This run uses the IHP SG13G2 PDK with a modified .lib file. The gates' delay, capacitance and power values were changed, so the results differ from those of the original IHP SG13G2. The other PDK files (.lef, .gds, wire RC) are unchanged.

`src/rtl/neopixel_frame_sequencer.sv`:
```
// -----------------------------------------------------------------------------
// neopixel_frame_sequencer
//
// Double-buffered frame sequencer for a NeoPixel strand controller. The host
// writes pixel colours into a staging buffer; a commit pulse copies the staged
// frame into the active buffer in one cycle. The active frame is then streamed
// to the strand controller one colour byte at a time (R, B, G per pixel, pixel
// 0 first), followed by a send request. An optional refresh timer resends the
// active frame periodically.
//
// Ports
//   clock, reset_L        : clock and asynchronous active-low reset
//   wr_valid/wr_ready     : host pixel write handshake
//   wr_pixel, wr_grb      : pixel index and colour {G,R,B}
//   commit                : one-cycle request to display the staged frame
//   auto_refresh_en       : enable periodic resend of the active frame
//   busy, frame_done      : status (not idle / transmission complete pulse)
//   color_level/_index,
//   pixel_index,
//   load_color, send_it   : strand-side load and send requests
//   ready_to_load/_send   : strand-side flow control
// -----------------------------------------------------------------------------
module neopixel_frame_sequencer #(
    parameter int NUM_PIXELS     = 5,
    parameter int REFRESH_CYCLES = 500000
) (
    input  logic        clock,
    input  logic        reset_L,
    input  logic        wr_valid,
    output logic        wr_ready,
    input  logic [2:0]  wr_pixel,
    input  logic [23:0] wr_grb,
    input  logic        commit,
    input  logic        auto_refresh_en,
    output logic        busy,
    output logic        frame_done,
    output logic [7:0]  color_level,
    output logic [1:0]  color_index,
    output logic [2:0]  pixel_index,
    output logic        load_color,
    output logic        send_it,
    input  logic        ready_to_load,
    input  logic        ready_to_send
);

    localparam int TW = $clog2(REFRESH_CYCLES);
    localparam logic [TW-1:0] TIMER_LAST = TW'(REFRESH_CYCLES - 1);
    localparam logic [2:0]    LAST_PIXEL = 3'(NUM_PIXELS - 1);

    typedef enum logic [2:0] {
        IDLE,
        COPY,
        LOAD,
        SEND,
        WAIT_ACK,
        WAIT_DONE
    } state_t;

    state_t          state_reg, state_next;
    logic [2:0]      pix_reg, pix_next;
    logic [1:0]      col_reg, col_next;
    logic            pend_reg;
    logic            due_reg;
    logic [TW-1:0]   timer_reg;
    logic            load_start;
    logic            wr_accept;
    logic [23:0]     active_px;
    logic [23:0]     active_arr [NUM_PIXELS];

    assign wr_ready  = (state_reg != COPY);
    assign wr_accept = wr_valid && wr_ready;
    assign busy      = (state_reg != IDLE);

    // Per-pixel staging/active registers. Writes to indices beyond the strand
    // match no pixel and are silently dropped. The COPY cycle blocks writes,
    // so the copy always sees a stable staging buffer.
    generate
        for (genvar gi = 0; gi < NUM_PIXELS; gi++) begin : g_pixel
            logic [23:0] staging_reg;
            logic [23:0] active_reg;

            always_ff @(posedge clock or negedge reset_L) begin
                if (!reset_L) begin
                    staging_reg <= '0;
                    active_reg  <= '0;
                end else begin
                    if (wr_accept && (wr_pixel == 3'(gi)))
                        staging_reg <= wr_grb;
                    if (state_reg == COPY)
                        active_reg <= staging_reg;
                end
            end

            assign active_arr[gi] = active_reg;
        end
    endgenerate

    // Select the active pixel addressed by the load counter.
    always_comb begin
        active_px = '0;
        for (int i = 0; i < NUM_PIXELS; i++) begin
            if (pix_reg == 3'(i))
                active_px = active_arr[i];
        end
    end

    // Next-state and strand-side outputs. Outputs are Mealy on the ready
    // inputs so a pulse is issued in the very cycle the strand is ready.
    always_comb begin
        state_next  = state_reg;
        pix_next    = pix_reg;
        col_next    = col_reg;
        load_color  = 1'b0;
        send_it     = 1'b0;
        frame_done  = 1'b0;
        color_level = '0;
        color_index = '0;
        pixel_index = '0;

        case (state_reg)
            IDLE: begin
                if (pend_reg)
                    state_next = COPY;
                else if (due_reg)
                    state_next = LOAD;
            end
            COPY: state_next = LOAD;
            LOAD: begin
                if (ready_to_load) begin
                    load_color  = 1'b1;
                    pixel_index = pix_reg;
                    color_index = col_reg;
                    case (col_reg)
                        2'd0:    color_level = active_px[15:8];
                        2'd1:    color_level = active_px[7:0];
                        default: color_level = active_px[23:16];
                    endcase
                    if (col_reg == 2'd2) begin
                        col_next = 2'd0;
                        if (pix_reg == LAST_PIXEL)
                            state_next = SEND;
                        else
                            pix_next = pix_reg + 3'd1;
                    end else begin
                        col_next = col_reg + 2'd1;
                    end
                end
            end
            SEND: begin
                if (ready_to_send) begin
                    send_it    = 1'b1;
                    state_next = WAIT_ACK;
                end
            end
            WAIT_ACK: begin
                if (!ready_to_send)
                    state_next = WAIT_DONE;
            end
            WAIT_DONE: begin
                if (ready_to_send) begin
                    frame_done = 1'b1;
                    state_next = IDLE;
                end
            end
            default: state_next = IDLE;
        endcase

        // Every entry into LOAD starts the frame from (pixel 0, R).
        load_start = (state_reg != LOAD) && (state_next == LOAD);
        if (load_start) begin
            pix_next = '0;
            col_next = '0;
        end
    end

    always_ff @(posedge clock or negedge reset_L) begin
        if (!reset_L) begin
            state_reg <= IDLE;
            pix_reg   <= '0;
            col_reg   <= '0;
            pend_reg  <= 1'b0;
            due_reg   <= 1'b0;
            timer_reg <= '0;
        end else begin
            state_reg <= state_next;
            pix_reg   <= pix_next;
            col_reg   <= col_next;

            // A commit landing in the COPY cycle is kept for the next frame.
            if (state_reg == COPY)
                pend_reg <= 1'b0;
            if (commit)
                pend_reg <= 1'b1;

            if (!auto_refresh_en) begin
                timer_reg <= '0;
                due_reg   <= 1'b0;
            end else begin
                if (load_start)
                    due_reg <= 1'b0;
                if (frame_done) begin
                    timer_reg <= '0;
                end else if (timer_reg == TIMER_LAST) begin
                    timer_reg <= '0;
                    due_reg   <= 1'b1;
                end else begin
                    timer_reg <= timer_reg + TW'(1);
                end
            end
        end
    end

endmodule

```
`config.mk`:
```
export PLATFORM = ihp-sg13g2
export DESIGN_NAME = neopixel_frame_sequencer
export DESIGN_NICKNAME = d
export VERILOG_FILES = /design/src/rtl/neopixel_frame_sequencer.sv
export SDC_FILE = /design/constraint.sdc
export NUM_CORES = 1
export LEC_CHECK = 0
export ABC_AREA = 1
export BUFFER_PORTS_ARGS = -buffer_cell sg13g2_buf_2
export CAP_MARGIN = 0
export CORE_MARGIN = 20
export CORE_UTILIZATION = 56
export CTS_CLUSTER_DIAMETER = 50
export DETAILED_ROUTE_END_ITERATION = 10
export GPL_ROUTABILITY_DRIVEN = 0
export HOLD_SLACK_MARGIN = 0.05
export LIB_FILES = /design/modified/sg13g2_stdcell_typ_1p20V_25C.lib
export PLACE_DENSITY = 0.87
export SKIP_CTS_REPAIR_TIMING = 1
export SLEW_MARGIN = 20
export SYNTH_ARGS = -nofsm -noshare
export SYNTH_HDL_FRONTEND = slang
export SYNTH_SLANG_ARGS = --single-unit
```
`constraint.sdc`:
```
create_clock -name clock -period 3.1 [get_ports clock]
set_clock_uncertainty 0.05 [all_clocks]
set_input_delay 0.31 -clock clock [delete_from_list [all_inputs] [get_ports clock]]
set_output_delay 0.31 -clock clock [all_outputs]
set_load 0.03 [all_outputs]
```
`ihp-sg13g2_excerpts/config.mk`:
```
# Some lines of ihp-sg13g2/config.mk
# The design's config.mk overrides what is set with ?=.
export DONT_USE_CELLS += \
sg13g2_lgcp_1 \
sg13g2_sighold \
sg13g2_slgcp_1 \
sg13g2_dfrbp_2
export IO_PLACER_V ?= Metal2
export IO_PLACER_H ?= Metal3
export MIN_ROUTING_LAYER    ?= Metal2
export MAX_ROUTING_LAYER    ?= Metal5
```
`ihp-sg13g2_excerpts/tech.lef`:
```
# Some lines of ihp-sg13g2/lef/sg13g2_tech.lef
LAYER Metal2
  TYPE ROUTING ;
  DIRECTION VERTICAL ;
  PITCH 0.48 ;
  WIDTH 0.20 ;
END Metal2
LAYER Metal3
  TYPE ROUTING ;
  DIRECTION HORIZONTAL ;
  PITCH 0.42 ;
  WIDTH 0.20 ;
END Metal3
LAYER Metal4
  TYPE ROUTING ;
  DIRECTION VERTICAL ;
  PITCH 0.48 ;
  WIDTH 0.20 ;
END Metal4
LAYER Metal5
  TYPE ROUTING ;
  DIRECTION HORIZONTAL ;
  PITCH 0.42 ;
  WIDTH 0.20 ;
END Metal5
# Some lines of ihp-sg13g2/lef/sg13g2_stdcell.lef
SITE CoreSite
  CLASS CORE ;
  SIZE 0.48 BY 3.78 ;
END CoreSite
```
`ihp-sg13g2_excerpts/setRC.tcl`:
```
# Some lines of ihp-sg13g2/setRC.tcl
# kohm/um and pF/um, for estimates until the routed wires are extracted.
set_layer_rc -layer Metal2 -resistance 2.53519E-03 -capacitance 1.69121E-04
set_layer_rc -layer Metal3 -resistance 1.54329E-03 -capacitance 1.82832E-04
set_layer_rc -layer Metal4 -resistance 6.31424E-04 -capacitance 1.66454E-04
set_layer_rc -layer Metal5 -resistance 6.84051E-04 -capacitance 8.57431E-05
set_wire_rc -signal -resistance 2.07259E-03 -capacitance 1.73072E-04
set_wire_rc -clock -resistance 2.48603E-03 -capacitance 1.44812E-04
```
`ihp-sg13g2_excerpts/modified/cells.lib`:
```
/* modified .lib (not the original values) */
/* An excerpt, not the whole library; the values are the modified ones that the flow read. It holds,
   for a selection of cell families, the type with the most total area after synthesis of run 1. It
   also covers part of the worst setup path after layout of run 1. Some of that path's arcs have
   their delay table, with only the index points near the path's slews and loads. The other tables
   are samples, cut to their first index points. Other cells, attributes and tables are omitted. */
/* /design/modified/sg13g2_stdcell_typ_1p20V_25C.lib (modified) */
library (sg13g2_stdcell_typ_1p20V_25C) {
  delay_model : table_lookup;
  capacitive_load_unit (1,pf);
  leakage_power_unit : "1pW";
  time_unit : "1ns";
  voltage_unit : "1V";
  input_threshold_pct_fall : 50;
  input_threshold_pct_rise : 50;
  nom_voltage : 1.2;
  output_threshold_pct_fall : 50;
  output_threshold_pct_rise : 50;
  slew_lower_threshold_pct_fall : 20;
  slew_lower_threshold_pct_rise : 20;
  slew_upper_threshold_pct_fall : 80;
  slew_upper_threshold_pct_rise : 80;
  power_lut_template (POWER_7x7ds1) {
    variable_1 : input_transition_time;
    variable_2 : total_output_net_capacitance;
  }
  lu_table_template (TIMING_DELAY_7x7ds1) {
    variable_1 : input_net_transition;
    variable_2 : total_output_net_capacitance;
  }
  power_lut_template (passive_POWER_7x1ds1) {
    variable_1 : input_transition_time;
  }
  cell (sg13g2_a21oi_1) {
    area : 9.072;
    cell_leakage_power : 62.9624;
    pin (Y) {
      direction : "output";
      function : "!((A1*A2)+B1)";
      timing () {
        related_pin : "A1";
        timing_sense : negative_unate;
        timing_type : combinational;
        cell_rise (TIMING_DELAY_7x7ds1) {
          index_1 ("0.0186, 0.0966, 0.174");
          index_2 ("0.001, 0.0234");
          values ( \
            "0.0544158, 0.207295", \
            "0.0842714, 0.244948", \
            "0.100614, 0.276604" \
          );
        }
      }
      internal_power () {
        related_pin : "B1";
        rise_power (POWER_7x7ds1) {
          index_1 ("0.0186, 0.0966, 0.174");
          index_2 ("0.001, 0.0234");
          values ( \
            "0.00174178, 0.0020893", \
            "0.00169561, 0.00189601", \
            "0.00181521, 0.00183655" \
          );
        }
      }
    }
    pin (A1) {
      direction : "input";
      capacitance : 0.00310434;
    }
    pin (A2) {
      direction : "input";
      capacitance : 0.00314097;
    }
    pin (B1) {
      direction : "input";
      capacitance : 0.00296464;
    }
  }
  cell (sg13g2_and3_1) {
    area : 12.7008;
    cell_leakage_power : 111.463;
    pin (X) {
      direction : "output";
      function : "(A*B*C)";
      timing () {
        related_pin : "A";
        timing_sense : positive_unate;
        timing_type : combinational;
        cell_rise (TIMING_DELAY_7x7ds1) {
          index_1 ("0.0186, 0.0966, 0.174");
          index_2 ("0.001, 0.0234, 0.039");
          values ( \
            "0.0719203, 0.132406, 0.167577", \
            "0.09736, 0.158254, 0.193655", \
            "0.115879, 0.178002, 0.21342" \
          );
        }
      }
    }
    pin (A) {
      direction : "input";
      capacitance : 0.00311894;
    }
    pin (B) {
      direction : "input";
      capacitance : 0.00309272;
    }
    pin (C) {
      direction : "input";
      capacitance : 0.00310265;
    }
  }
  cell (sg13g2_buf_1) {
    area : 7.2576;
    cell_leakage_power : 97.079;
    pin (X) {
      direction : "output";
      function : "A";
    }
    pin (A) {
      direction : "input";
      capacitance : 0.00296504;
    }
  }
  cell (sg13g2_buf_2) {
    area : 9.072;
    pin (X) {
      direction : "output";
      function : "A";
      timing () {
        related_pin : "A";
        timing_sense : positive_unate;
        timing_type : combinational;
        cell_rise (TIMING_DELAY_7x7ds1) {
          index_1 ("0.0186, 0.0966, 0.174");
          index_2 ("0.001, 0.0468, 0.078");
          values ( \
            "0.0577503, 0.129988, 0.175066", \
            "0.0963137, 0.169665, 0.214693", \
            "0.121265, 0.196142, 0.241239" \
          );
        }
      }
    }
    pin (A) {
      direction : "input";
      capacitance : 0.00343123;
    }
  }
  cell (sg13g2_dfrbpq_1) {
    area : 48.9888;
    cell_leakage_power : 316.52;
    pin (Q) {
      direction : "output";
      function : "IQ";
      timing () {
        related_pin : "CLK";
        timing_sense : non_unate;
        timing_type : rising_edge;
        cell_rise (TIMING_DELAY_7x7ds1) {
          index_1 ("0.0186, 0.0966, 0.174");
          index_2 ("0.0234, 0.039");
          values ( \
            "0.210478, 0.251628", \
            "0.246717, 0.287977", \
            "0.270987, 0.312237" \
          );
        }
      }
    }
    pin (CLK) {
      direction : "input";
      capacitance : 0.0026312;
      internal_power () {
        rise_power (passive_POWER_7x1ds1) {
          index_1 ("0.0186, 0.0966");
          values ( \
            "0.00784323, 0.00756895" \
          );
        }
      }
    }
    pin (D) {
      direction : "input";
      capacitance : 0.00134864;
    }
    pin (RESET_B) {
      direction : "input";
      capacitance : 0.00483233;
    }
    ff (IQ,IQN) {
      clear : "RESET_B'";
      clocked_on : "CLK";
      next_state : "D";
    }
  }
  cell (sg13g2_inv_1) {
    area : 5.4432;
    cell_leakage_power : 44.7323;
    pin (Y) {
      direction : "output";
      function : "!(A)";
      timing () {
        related_pin : "A";
        timing_sense : negative_unate;
        timing_type : combinational;
        cell_rise (TIMING_DELAY_7x7ds1) {
          index_1 ("0.0186, 0.0966");
          index_2 ("0.001, 0.0234");
          values ( \
            "0.0162461, 0.0670686", \
            "0.0314684, 0.100629" \
          );
        }
      }
    }
    pin (A) {
      direction : "input";
      capacitance : 0.0030395;
    }
  }
  cell (sg13g2_mux2_1) {
    area : 18.144;
    cell_leakage_power : 194.608;
    pin (X) {
      direction : "output";
      function : "(!S*A0)+(S*A1)";
      timing () {
        related_pin : "A0";
        timing_sense : positive_unate;
        timing_type : combinational;
        cell_rise (TIMING_DELAY_7x7ds1) {
          index_1 ("0.0186, 0.0966, 0.174");
          index_2 ("0.001, 0.0234, 0.039");
          values ( \
            "0.0614324, 0.116346, 0.150862", \
            "0.0890472, 0.144219, 0.178811", \
            "0.107839, 0.163705, 0.198408" \
          );
        }
      }
      internal_power () {
        related_pin : "S";
        rise_power (POWER_7x7ds1) {
          index_1 ("0.0186, 0.0966, 0.174");
          index_2 ("0.001, 0.0234");
          values ( \
            "0.00553683, 0.005769", \
            "0.00548111, 0.00570151", \
            "0.00546208, 0.00563929" \
          );
        }
      }
    }
    pin (A0) {
      direction : "input";
      capacitance : 0.00344788;
    }
    pin (A1) {
      direction : "input";
      capacitance : 0.00357692;
    }
    pin (S) {
      direction : "input";
      capacitance : 0.00626238;
    }
  }
  cell (sg13g2_nand2_1) {
    area : 7.2576;
    cell_leakage_power : 43.0602;
    pin (Y) {
      direction : "output";
      function : "!(A*B)";
      timing () {
        related_pin : "B";
        timing_sense : negative_unate;
        timing_type : combinational;
        cell_fall (TIMING_DELAY_7x7ds1) {
          index_1 ("0.0966, 0.174, 0.3294");
          index_2 ("0.001, 0.0234, 0.039");
          values ( \
            "0.063873, 0.176614, 0.245595", \
            "0.0791492, 0.210104, 0.282482", \
            "0.0987964, 0.264917, 0.346353" \
          );
        }
      }
    }
    pin (A) {
      direction : "input";
      capacitance : 0.00380943;
    }
    pin (B) {
      direction : "input";
      capacitance : 0.00393112;
    }
  }
  cell (sg13g2_nor2_1) {
    area : 7.2576;
    cell_leakage_power : 48.9249;
    pin (Y) {
      direction : "output";
      function : "!(A+B)";
      timing () {
        related_pin : "B";
        timing_sense : negative_unate;
        timing_type : combinational;
        cell_rise (TIMING_DELAY_7x7ds1) {
          index_1 ("0.0186, 0.0966, 0.174");
          index_2 ("0.001, 0.0234, 0.039, 0.0648");
          values ( \
            "0.0219751, 0.104088, 0.159946, 0.251833", \
            "0.0361573, 0.125977, 0.181896, 0.274138", \
            "0.043818, 0.146598, 0.203316, 0.295514" \
          );
        }
      }
    }
    pin (A) {
      direction : "input";
      capacitance : 0.00340556;
    }
    pin (B) {
      direction : "input";
      capacitance : 0.00326935;
    }
  }
  cell (sg13g2_o21ai_1) {
    area : 9.072;
    cell_leakage_power : 64.5864;
    pin (Y) {
      direction : "output";
      function : "!((A1+A2)*B1)";
      timing () {
        related_pin : "A1";
        timing_sense : negative_unate;
        timing_type : combinational;
        cell_rise (TIMING_DELAY_7x7ds1) {
          index_1 ("0.0186, 0.0966, 0.174");
          index_2 ("0.001, 0.0234");
          values ( \
            "0.078873, 0.26388", \
            "0.112511, 0.302118", \
            "0.134383, 0.334843" \
          );
        }
      }
    }
    pin (A1) {
      direction : "input";
      capacitance : 0.00374242;
    }
    pin (A2) {
      direction : "input";
      capacitance : 0.00370807;
    }
    pin (B1) {
      direction : "input";
      capacitance : 0.00356269;
    }
  }
}
```
Results with the modified .lib:
Word-level counts from Yosys, hierarchy flattened
Index checks and enable logic that the tools add are counted.
{ "totals": {"ff_bits": 269, "in_bits": 34} }
{ "classes": {"n_reduce_logical": 18, "addsub": 3, "n_eq_ne": 20, "muxes": 44} }
{ "op_table": {"columns": ["cell", "count"], "rows": [
  ["$mux W24", 5],
  ["$mux W19", 3],
  ["$mux W3", 15],
  ["$eq A3 B2 Y1 const B", 7],
  ["$add A19 B1 Y19 const B", 1],
  ["$eq A19 B19 Y1 const B", 1],
  ["$pmux W3 S6", 1],
  ["$mux W8", 2],
  ["$pmux W8 S2", 1],
  ["$eq A3 B3 Y1 const B", 4],
  ["$mux W2", 6],
  ["$mux W1", 11],
  ["$eq A3 B1 Y1 const B", 3],
  ["$logic_not A3 Y1", 3],
  ["$reduce_bool A2 Y1", 4],
  ["$logic_and A1 B1 Y1", 7],
  ["$reduce_and A4 Y1", 1],
  ["$add A3 B1 Y3 const B", 1],
  ["$ne A3 B1 Y1 const B", 1],
  ["$ne A3 B2 Y1 const B", 1],
  ["$reduce_bool A3 Y1", 1],
  ["$add A2 B1 Y2 const B", 1],
  ["$eq A2 B1 Y1 const B", 1],
  ["$eq A2 B2 Y1 const B", 1],
  ["other kinds (3)", 3]
]} }

Depth between registers and ports, before layout
Gate-level depths: netlist of run 1.
{ "logic_depth": {"depth_word": 11, "mapped_depth": 13, "depth_no_buf": 13} }

Least setup slack after synthesis of run 1
OpenSTA, ideal clock, no wires.
{ "synth_path": {"path_type": "flip-flop to output port", "startpoint": "register pix_reg[1]", "endpoint": "output color_level[6]", "setup_slack_ns": 1.810, "n_path_buf": 1, "arrival_time_ns": 0.930, "path_stages_with_launch": 9, "cell_sequence": "dfrbpq_1 > nor2_1 > inv_1 > nor2_1 > buf_1 > a221oi_1 > a21oi_1 > nor3_1 > nor2_1"} }
{ "synth_between": {"elab_chain_len": 9} }
{ "synth_lines": {"columns": ["element", "line", "source"], "rows": [
  ["start, declared", "60", "logic [2:0] pix_reg, pix_next;"],
  ["start signal, assigned", "186", "pix_reg <= pix_next;"],
  ["$logic_not A3 Y1", "102", "if (pix_reg == 3'(i))"],
  ["$mux W24 (4 in a row)", "102", null],
  ["$mux W24 *", "102", null],
  ["$pmux W8 S2 *", "133", "case (col_reg)"],
  ["$mux W8 *", "129", "if (ready_to_load) begin"],
  ["$mux W8 *", "120", "case (state_reg)"],
  ["end, declared", "37", "output logic [7:0] color_level,"]
]} }
Mark *: on every way between the ends. The rest lies on a longest branch, timed or not.

Worst setup path in the final report of run 1
{ "layout_path": {"startpoint": "register pix_reg[0]", "endpoint": "output color_level[0]"} }
Same word-level chain as after synthesis.

The excerpt's cells in the synthesized netlist of run 1
{ "synth_cell_usage": {"columns": ["lib_cell", "count", "total_area_um2"], "rows": [
  ["dfrbpq_1", 269, 13178.0],
  ["mux2_1", 120, 2177.3],
  ["a21oi_1", 151, 1369.9],
  ["nor2_1", 184, 1335.4],
  ["inv_1", 81, 440.9],
  ["buf_1", 24, 174.2],
  ["buf_2", 19, 172.4],
  ["nand2_1", 7, 50.8],
  ["and3_1", 1, 12.7],
  ["o21ai_1", 1, 9.1],
  ["types not in the excerpt (14)", 146, 1679.1],
  ["total", 1003, 20599.7]
]} }

Cell delays on the worst setup path of the routed design of run 1
With extracted wires. A load is pins plus wire; the timer also models wire resistance, so a delay can differ from the table's value at that load.
{ "layout_path_start": {"path_type": "flip-flop to output port", "launch_clock_arrival_ns": 0.3442} }
{ "layout_path_arcs": {"columns": ["lib_cell", "pins", "edge_in_out", "input_wire_delay_ns", "input_transition_ns", "fanout", "load_pF", "cell_delay_ns"], "rows": [
  ["dfrbpq_1", "CLK -> Q", "rise -> rise", 0.0000, 0.0259, 6, 0.0277, 0.2250],
  ["nand2_1", "B -> Y", "rise -> fall", 0.0002, 0.1121, 1, 0.0076, 0.1011],
  ["nor2_1", "B -> Y", "fall -> rise", 0.0001, 0.0722, 7, 0.0482, 0.2067],
  ["buf_1", "A -> X", "rise -> rise", 0.0005, 0.2503, 8, 0.0596, 0.2946],
  ["buf_1", "A -> X", "rise -> rise", 0.0004, 0.2544, 8, 0.0477, 0.2622],
  ["a221oi_1", "B1 -> Y", "rise -> fall", 0.0007, 0.2054, 1, 0.0051, 0.1469],
  ["a21oi_1", "A1 -> Y", "fall -> rise", 0.0000, 0.1335, 1, 0.0122, 0.1759],
  ["nor3_1", "C -> Y", "rise -> fall", 0.0002, 0.1576, 1, 0.0040, 0.0428],
  ["nor2_1", "B -> Y", "fall -> rise", 0.0000, 0.0333, 1, 0.0166, 0.0827],
  ["buf_2", "A -> X", "rise -> rise", 0.0006, 0.1031, 1, 0.0339, 0.1509]
]} }
{ "layout_path_end": {"arrival_time_ns": 2.0361, "required_time_ns": 2.7400, "setup_slack_ns": 0.7039} }

Results with the modified .lib:
==> flow_summary.toml, run 1 <==
[run_status]
outcome = "finished clean"

[yosys]
yosys-top-cells-count = "269 x sg13g2_dfrbpq_1, 184 x sg13g2_nor2_1, 151 x sg13g2_a21oi_1"
ys_ff_latch = 269
ys_dominant_reg_cell = "sg13g2_dfrbpq_1"
synthesized_nets = 1037
netlist.top_cell.by_area = "sg13g2_dfrbpq_1"
synth_most_common_cell = "sg13g2_dfrbpq_1"
synth_top_area_share_pct = 64.0
syn_area_mm2 = 0.0206
synth.avg_cell_area_um2 = 20.5
yosysSeqAreaShare_pct = 64.0
leading_post_synthesis_cells_by_cell_area = "sg13g2_dfrbpq_1 64%, sg13g2_mux2_1 11%, sg13g2_a21oi_1 6.6%, sg13g2_nor2_1 6.5%, sg13g2_inv_1 2.1%"
synth-warning-count = 1
syn-instance-count = 1003
post_synth_num_cell_types = 24

[floorplan]
die-area_mm2 = 0.0537
tap-cell-count = 0
rows = 50
ioPinCount = 52
floorplan.initialDensity_pct = 56.9
die_height_um = 232
core-area_mm2 = 0.0362
chipWidth_um = 232

[setup_path]
r2r.worst_path.cells = 8
crit_required_ps = 2740
path_delay_family = "buffers and inverters"
worst_r2r_endpoint = "g_pixel[1].active_reg[15]"
worstSetupPathType = "reg -> out"
timing.rr.start = "state_reg[1]"
worstPathMaxFanout = 8
capturing_element_type_of_the_critical_path = "primary output"
cp.arrival_ps = 2040
worst-path-buf-inv = 3
timing.critical_path.slowest_stage_cell = "sg13g2_buf_1"
worst_path_largest_cell_delay_ps = 290
register_to_register_path_setup_slack_ps = 1060
timing.critical_path.cells = "nand2_1 -> nor2_1 -> buf_1 -> buf_1 -> a221oi_1 -> a21oi_1 -> nor3_1 -> nor2_1 -> buf_2"
start_kind = "flop"

[layout]
antennaDiodeCount = 0
final_nets = 1195
fin_cells = 1170
drive_above_1_share_pct = 10.8
syn_to_final_growth_pct = 14.0

[power]
p_total_w = 0.0102
power_density_mw_per_mm2 = 436
vdd.ir_drop.worst_v = 0.00510
leakage_component_of_the_power_nw = 879

[worst_hold_path]
hold_path_class = "in -> reg"
min_to = "pend_reg"
min_from = "commit"
hold_path_depth = 3

[clock_tree]
worst_setup_hold_path_clk_slew_ps = 30
clock_tree.htree_level_count = 3
cts_inserted_buffers = 45
clock_latency_at_the_later_pin_of_the_worst_skew_pair_ps = 350
root_buffer_cell = "sg13g2_buf_8"
cts.path.max_buffers = 3
cts_tree = "built"
clock_sinks = 269

[timing]
timing.final.crit_share_pct = 77.3
final.min_clock_period_ps = 2400
setup_total_negative_slack_ps = 0
timing_max_transition_violations_final = 0
timing.final.hold_violations = 0
tightestPinTransition_ps = 322
max_clock_freq_mhz = 417
final-setup-viol-count = 0
timing.slew.headroom_pct = 87.2
fanout_violations = 0
grt_setup_unrepaired = "no"

[grt]
remaining_global_route_overflow = 0
grt_busiest_layer = "Metal2"
use_metal2_pct = 23.6
grt_pass1_wl_mm = 58.8
globalRouteTotalUtil_pct = 9.19
grt_max_degree = 9
first_global_vias = 8365
metal3_usage_pct = 13.9
global_route_track_usage_on_metal4_pct = 0.372
initial_antenna_violation_count = 0

[placed_design]
place_hpwl_mm = 26.9
place_inst = 1114
count_of_buffers_from_port_buffering = 51

[detailed_routing]
detailroute.via_count = 8039
routed_wire_length_per_instance_um = 31.9
dr.first_iter.drc_count = 429
viasPerCell = 6.87
totalWireLength_mm = 37.4
drt-pass1-iter-count = 4
detail-route-antenna-nets = 0
drcViolationCount = 0

[run]
max_cap_viol_count = 0
## cell families (layout without fill, tap and decap cells)
group	after synthesis	count (layout)	synth area share (%)
compound gates	202	202	9.74
buf+inv	137	304	4.62
mux	120	120	10.6
simple gates	275	275	11.1
flops	269	269	64.0
## worst max path at each step
stage / start / endpoint / slack, ps / depth (start not counted)
floorplan: pix_reg[1] / color_level[6] / 1810 / 8
global placement: pix_reg[0] / color_level[0] / 1210 / 9
detailed placement: state_reg[1] / g_pixel[1].active_reg[15] / 1120 / 8
CTS: pix_reg[0] / color_level[0] / 720 / 9
global route: pix_reg[0] / color_level[0] / 550 / 9
finish: pix_reg[0] / color_level[0] / 700 / 9
## cell type report
class / count / area (um^2)
sequential: 269 / 13200
fill: 1545 / 12700
multi-input combinational: 597 / 6470
clock buffer: 51 / 2040
timing repair buffer: 163 / 1280
inverter: 85 / 474
clock inverter: 5 / 43.5
## cells in the final DEF (no fill, tap or decap), drive strengths merged
cell type  count
a21oi        151
a221oi        23
a22oi         27
and3           1
buf          214
dfrbpq       269
inv           90
mux2         120
nand2          8
nand3          1
nand4          2
nor2         186
nor2b         29
nor3          38
nor4          10
o21ai          1
## power by group
group	internal, W	switching, W
logic	0.000772	0.00112
registers	0.00475	0.000637
clock network	0.00182	0.00113
total	0.00734	0.00289
## worst register-to-register path, stage delays in order (launching register included)
cell and delay [ps]:
sg13g2_dfrbpq_1 190, sg13g2_nor2_1 50, sg13g2_inv_1 40, sg13g2_nor2_1 210, sg13g2_buf_1 310, sg13g2_buf_1 270, sg13g2_buf_1 310, sg13g2_buf_1 320
sg13g2_mux2_1 190
## routing by layer
layer	wire length [um]	share of wire, %
Metal3	16100	43
Metal2	19400	52
Metal4	1800	4.8
Metal5	34	0.091
## through the flow
| step | utilization (%) | setup slack [ps] | area (um^2) | hold WS (ps) |
|---|---|---|---|---|
| 2_1_floorplan | - | 1810 | 20600 | 188 |
| 3_3_place_gp | 59.1 | 1210 | 21400 | 196 |
| 3_5_place_dp | 59.1 | 1120 | 21400 | 199 |
| 4_1_cts | 64.9 | 718 | 23500 | 68.1 |
| 5_1_grt | 64.9 | 555 | 23500 | 68.7 |
| 6_report | 64.9 | 704 | 23500 | 90.8 |
(Power assumes the default switching activity.)
==> run 2, diff against run 1 <==
- ABC_AREA: 1 -> 0
- CORE_UTILIZATION: 56 -> 54
- PLACE_DENSITY: 0.87 -> 0.88
- clock period: 3.1 -> 2.1 ns (I/O delays scaled with it)
Results with the modified .lib:
==> run 2 against run 1 <==
Compared with the run above: critical path type unchanged; sequential power increased by 53%; largest cell class unchanged; final area increased by 4.4%; via count decreased by 8.4%; global-route usage decreased by 0.52 points; clock-buffer cell count increased by 2; synthesized area increased by 4.1%; die area increased by 6.5%; total power increased by 54%; non-clock buffer count increased by 30; setup slack got worse by 610 ps; highest routed layer unchanged; sequential cell count unchanged; register-to-register slack got worse by 710 ps.
==> flow_summary.toml, run 2 <==
[run]
max_cap_viol_count = 0

[yosys]
synth_top_area_share_pct = 61.5
ys_dominant_reg_cell = "sg13g2_dfrbpq_1"
yosys-top-cells-count = "270 x sg13g2_mux2_1, 269 x sg13g2_dfrbpq_1, 34 x sg13g2_nor2_1"
synth_most_common_cell = "sg13g2_mux2_1"
synth.avg_cell_area_um2 = 25.2
yosysSeqAreaShare_pct = 61.5
synth_xor_area_share_pct = 1.35
netlist.top_cell.by_area = "sg13g2_dfrbpq_1"
dominant_combinational_cell_family_by_area_after_synthesis = "multiplexers"
post_synth_num_cell_types = 36
synth_simple_gate_area_share_pct = 6.03
synthesized_nets = 883
leading_post_synthesis_cells_by_cell_area = "sg13g2_dfrbpq_1 61%, sg13g2_mux2_1 23%, sg13g2_buf_8 1.5%, sg13g2_buf_4 1.3%, sg13g2_nor2_1 1.2%"
syn_area_mm2 = 0.0214
syn-instance-count = 849
portion_of_netlist_area_occupied_by_mux_cells_pct = 23.0
synth-warning-count = 1
ys_ff_latch = 269
synth-compound-area-share_pct = 4.14

[placed_design]
place_hpwl_mm = 27.3
place_inst = 963
count_of_buffers_from_port_buffering = 51

[floorplan]
die_height_um = 239
die-area_mm2 = 0.0572
floorplan.initialDensity_pct = 54.9
tap-cell-count = 0
core-area_mm2 = 0.0391
ioPinCount = 52
chipWidth_um = 239
rows = 52

[layout]
syn_to_final_growth_pct = 14.4
final_nets = 1069
antennaDiodeCount = 0
layout_commonest_cell = "sg13g2_mux2_1"
layout.area.seq_mm2 = 0.0132
footprint_of_the_multi_input_gates_mm2 = 0.00741
layout_common_cells = "270 x sg13g2_mux2_1, 268 x sg13g2_dfrbpq_1, 98 x sg13g2_buf_1, 69 x sg13g2_buf_2, 40 x sg13g2_buf_16"
fin_cells = 1045
filler_cell_count = 1716
drive_above_1_share_pct = 13.9

[detailed_routing]
drt-pass1-iter-count = 5
dr.first_iter.drc_count = 523
detail-route-antenna-nets = 0
routed_wire_length_per_instance_um = 36.2
drcViolationCount = 0
viasPerCell = 7.04
detailroute.via_count = 7361
totalWireLength_mm = 37.8

[worst_hold_path]
hold_path_class = "in -> reg"
min_from = "ready_to_send"
min_to = "state_reg[1]"
hold_path_depth = 3

[timing]
timing.slew.headroom_pct = 79.7
final.min_clock_period_ps = 2000
max_clock_freq_mhz = 499
fanout_violations = 0
timing_max_transition_violations_final = 0
tightestPinTransition_ps = 509
final-setup-viol-count = 0
grt_setup_unrepaired = "no"
timing.final.crit_share_pct = 95.5
timing.final.hold_violations = 0
setup_total_negative_slack_ps = 0
hold_ws_ps = 72.6

[grt]
grt_max_degree = 9
first_global_vias = 7733
remaining_global_route_overflow = 0
grt_pass1_wl_mm = 57.9
globalRouteTotalUtil_pct = 8.67
initial_antenna_violation_count = 0

[clock_tree]
worst_setup_hold_path_clk_slew_ps = 30
root_buffer_cell = "sg13g2_buf_8"
cts.path.max_buffers = 3
clock_tree.htree_level_count = 3
cts_inserted_buffers = 44
clock_latency_at_the_later_pin_of_the_worst_skew_pair_ps = 350
cts_tree = "built"
clock_sinks = 269

[power]
leakage_component_of_the_power_nw = 1010
pwr-share-clk_pct = 27.8
power_switching_w = 0.00446
power.share.sequential_pct = 52.3
vdd.ir_drop.worst_v = 0.00927
combinational_share_of_power_pct = 19.9
switching_share_pct = 28.3
power_density_mw_per_mm2 = 642
internal_power_w = 0.0113

[setup_path]
worstPathMaxFanout = 8
worst_r2r_endpoint = "g_pixel[4].staging_reg[14]"
crit_required_ps = 1840
worstSetupPathType = "reg -> out"
capturing_element_type_of_the_critical_path = "primary output"
timing.rr.start = "state_reg[0]"
register_to_register_path_setup_slack_ps = 350
start_kind = "flop"
start_point_of_the_critical_path = "pix_reg[2]"
r2r.worst_path.cells = 6
cp.arrival_ps = 1740

[run_status]
outcome = "finished clean"
## run 2: how the worst max path moves through the flow
stage / end / depth (start not counted)
finish: color_level[7] / 7
global route: color_level[4] / 7
CTS: color_level[4] / 8
detailed placement: g_pixel[4].staging_reg[18] / 6
global placement: g_pixel[4].staging_reg[14] / 6
floorplan: color_level[7] / 6
## run 2: cell families after synthesis
kind of cell,Yosys count
AOI/OAI and AO/OA,85
xor gates and xnor gates,20
buffers and inverters,63
DFF,269
muxes,271
and+or+nand+nor,141
## run 2: critical path: stages, from the launching register on
cell	delay (ps)
sg13g2_dfrbpq_1	280
sg13g2_buf_2	210
sg13g2_mux2_1	110
sg13g2_nand2_1	60
sg13g2_nand3_1	60
sg13g2_o21ai_1	100
sg13g2_a221oi_1	370
sg13g2_buf_2	220
## run 2: cell type report
type / count / area share, %
Sequential cell: 269 / 53.7
Clock inverter: 3 / 0.0888
Multi-Input combinational cell: 517 / 30.2
Timing Repair Buffer: 193 / 7.30
Clock buffer: 53 / 8.38
Inverter: 10 / 0.274
## run 2: power groups by stage
| stage | Sequential (W) | Combinational [W] | Clock (W) |
|---|---|---|---|
| 2_1_floorplan | 0.00773 | 0.00241 | 0 |
| 3_3_place_gp | 0.00820 | 0.00288 | 0 |
| 3_5_place_dp | 0.00822 | 0.00302 | 0 |
| 4_1_cts | 0.00823 | 0.00308 | 0.00437 |
| 5_1_grt | 0.00840 | 0.00343 | 0.00456 |
| 6_report | 0.00823 | 0.00314 | 0.00437 |
## run 2: stage by stage
step | total power [W] | util (%) | area [um^2] | setup slack (ps)
2_1_floorplan | 0.0101 | - | 21400 | 771
3_3_place_gp | 0.0111 | 56.3 | 22000 | 406
3_5_place_dp | 0.0112 | 56.3 | 22000 | 352
4_1_cts | 0.0157 | 61.7 | 24100 | 47.5
5_1_grt | 0.0164 | 62.8 | 24500 | 4.23
6_report | 0.0157 | 62.8 | 24500 | 95.2
## run 2: layer usage
layer | wire length, um | GRT usage [%] | vias to the layer above
Metal3 | 16800 | 13.6 | 204
Metal1 | - | - | 3639
Metal4 | 1420 | 0.446 | 6
Metal5 | 45 | 0 | -
Metal2 | 19500 | 21.5 | 3512
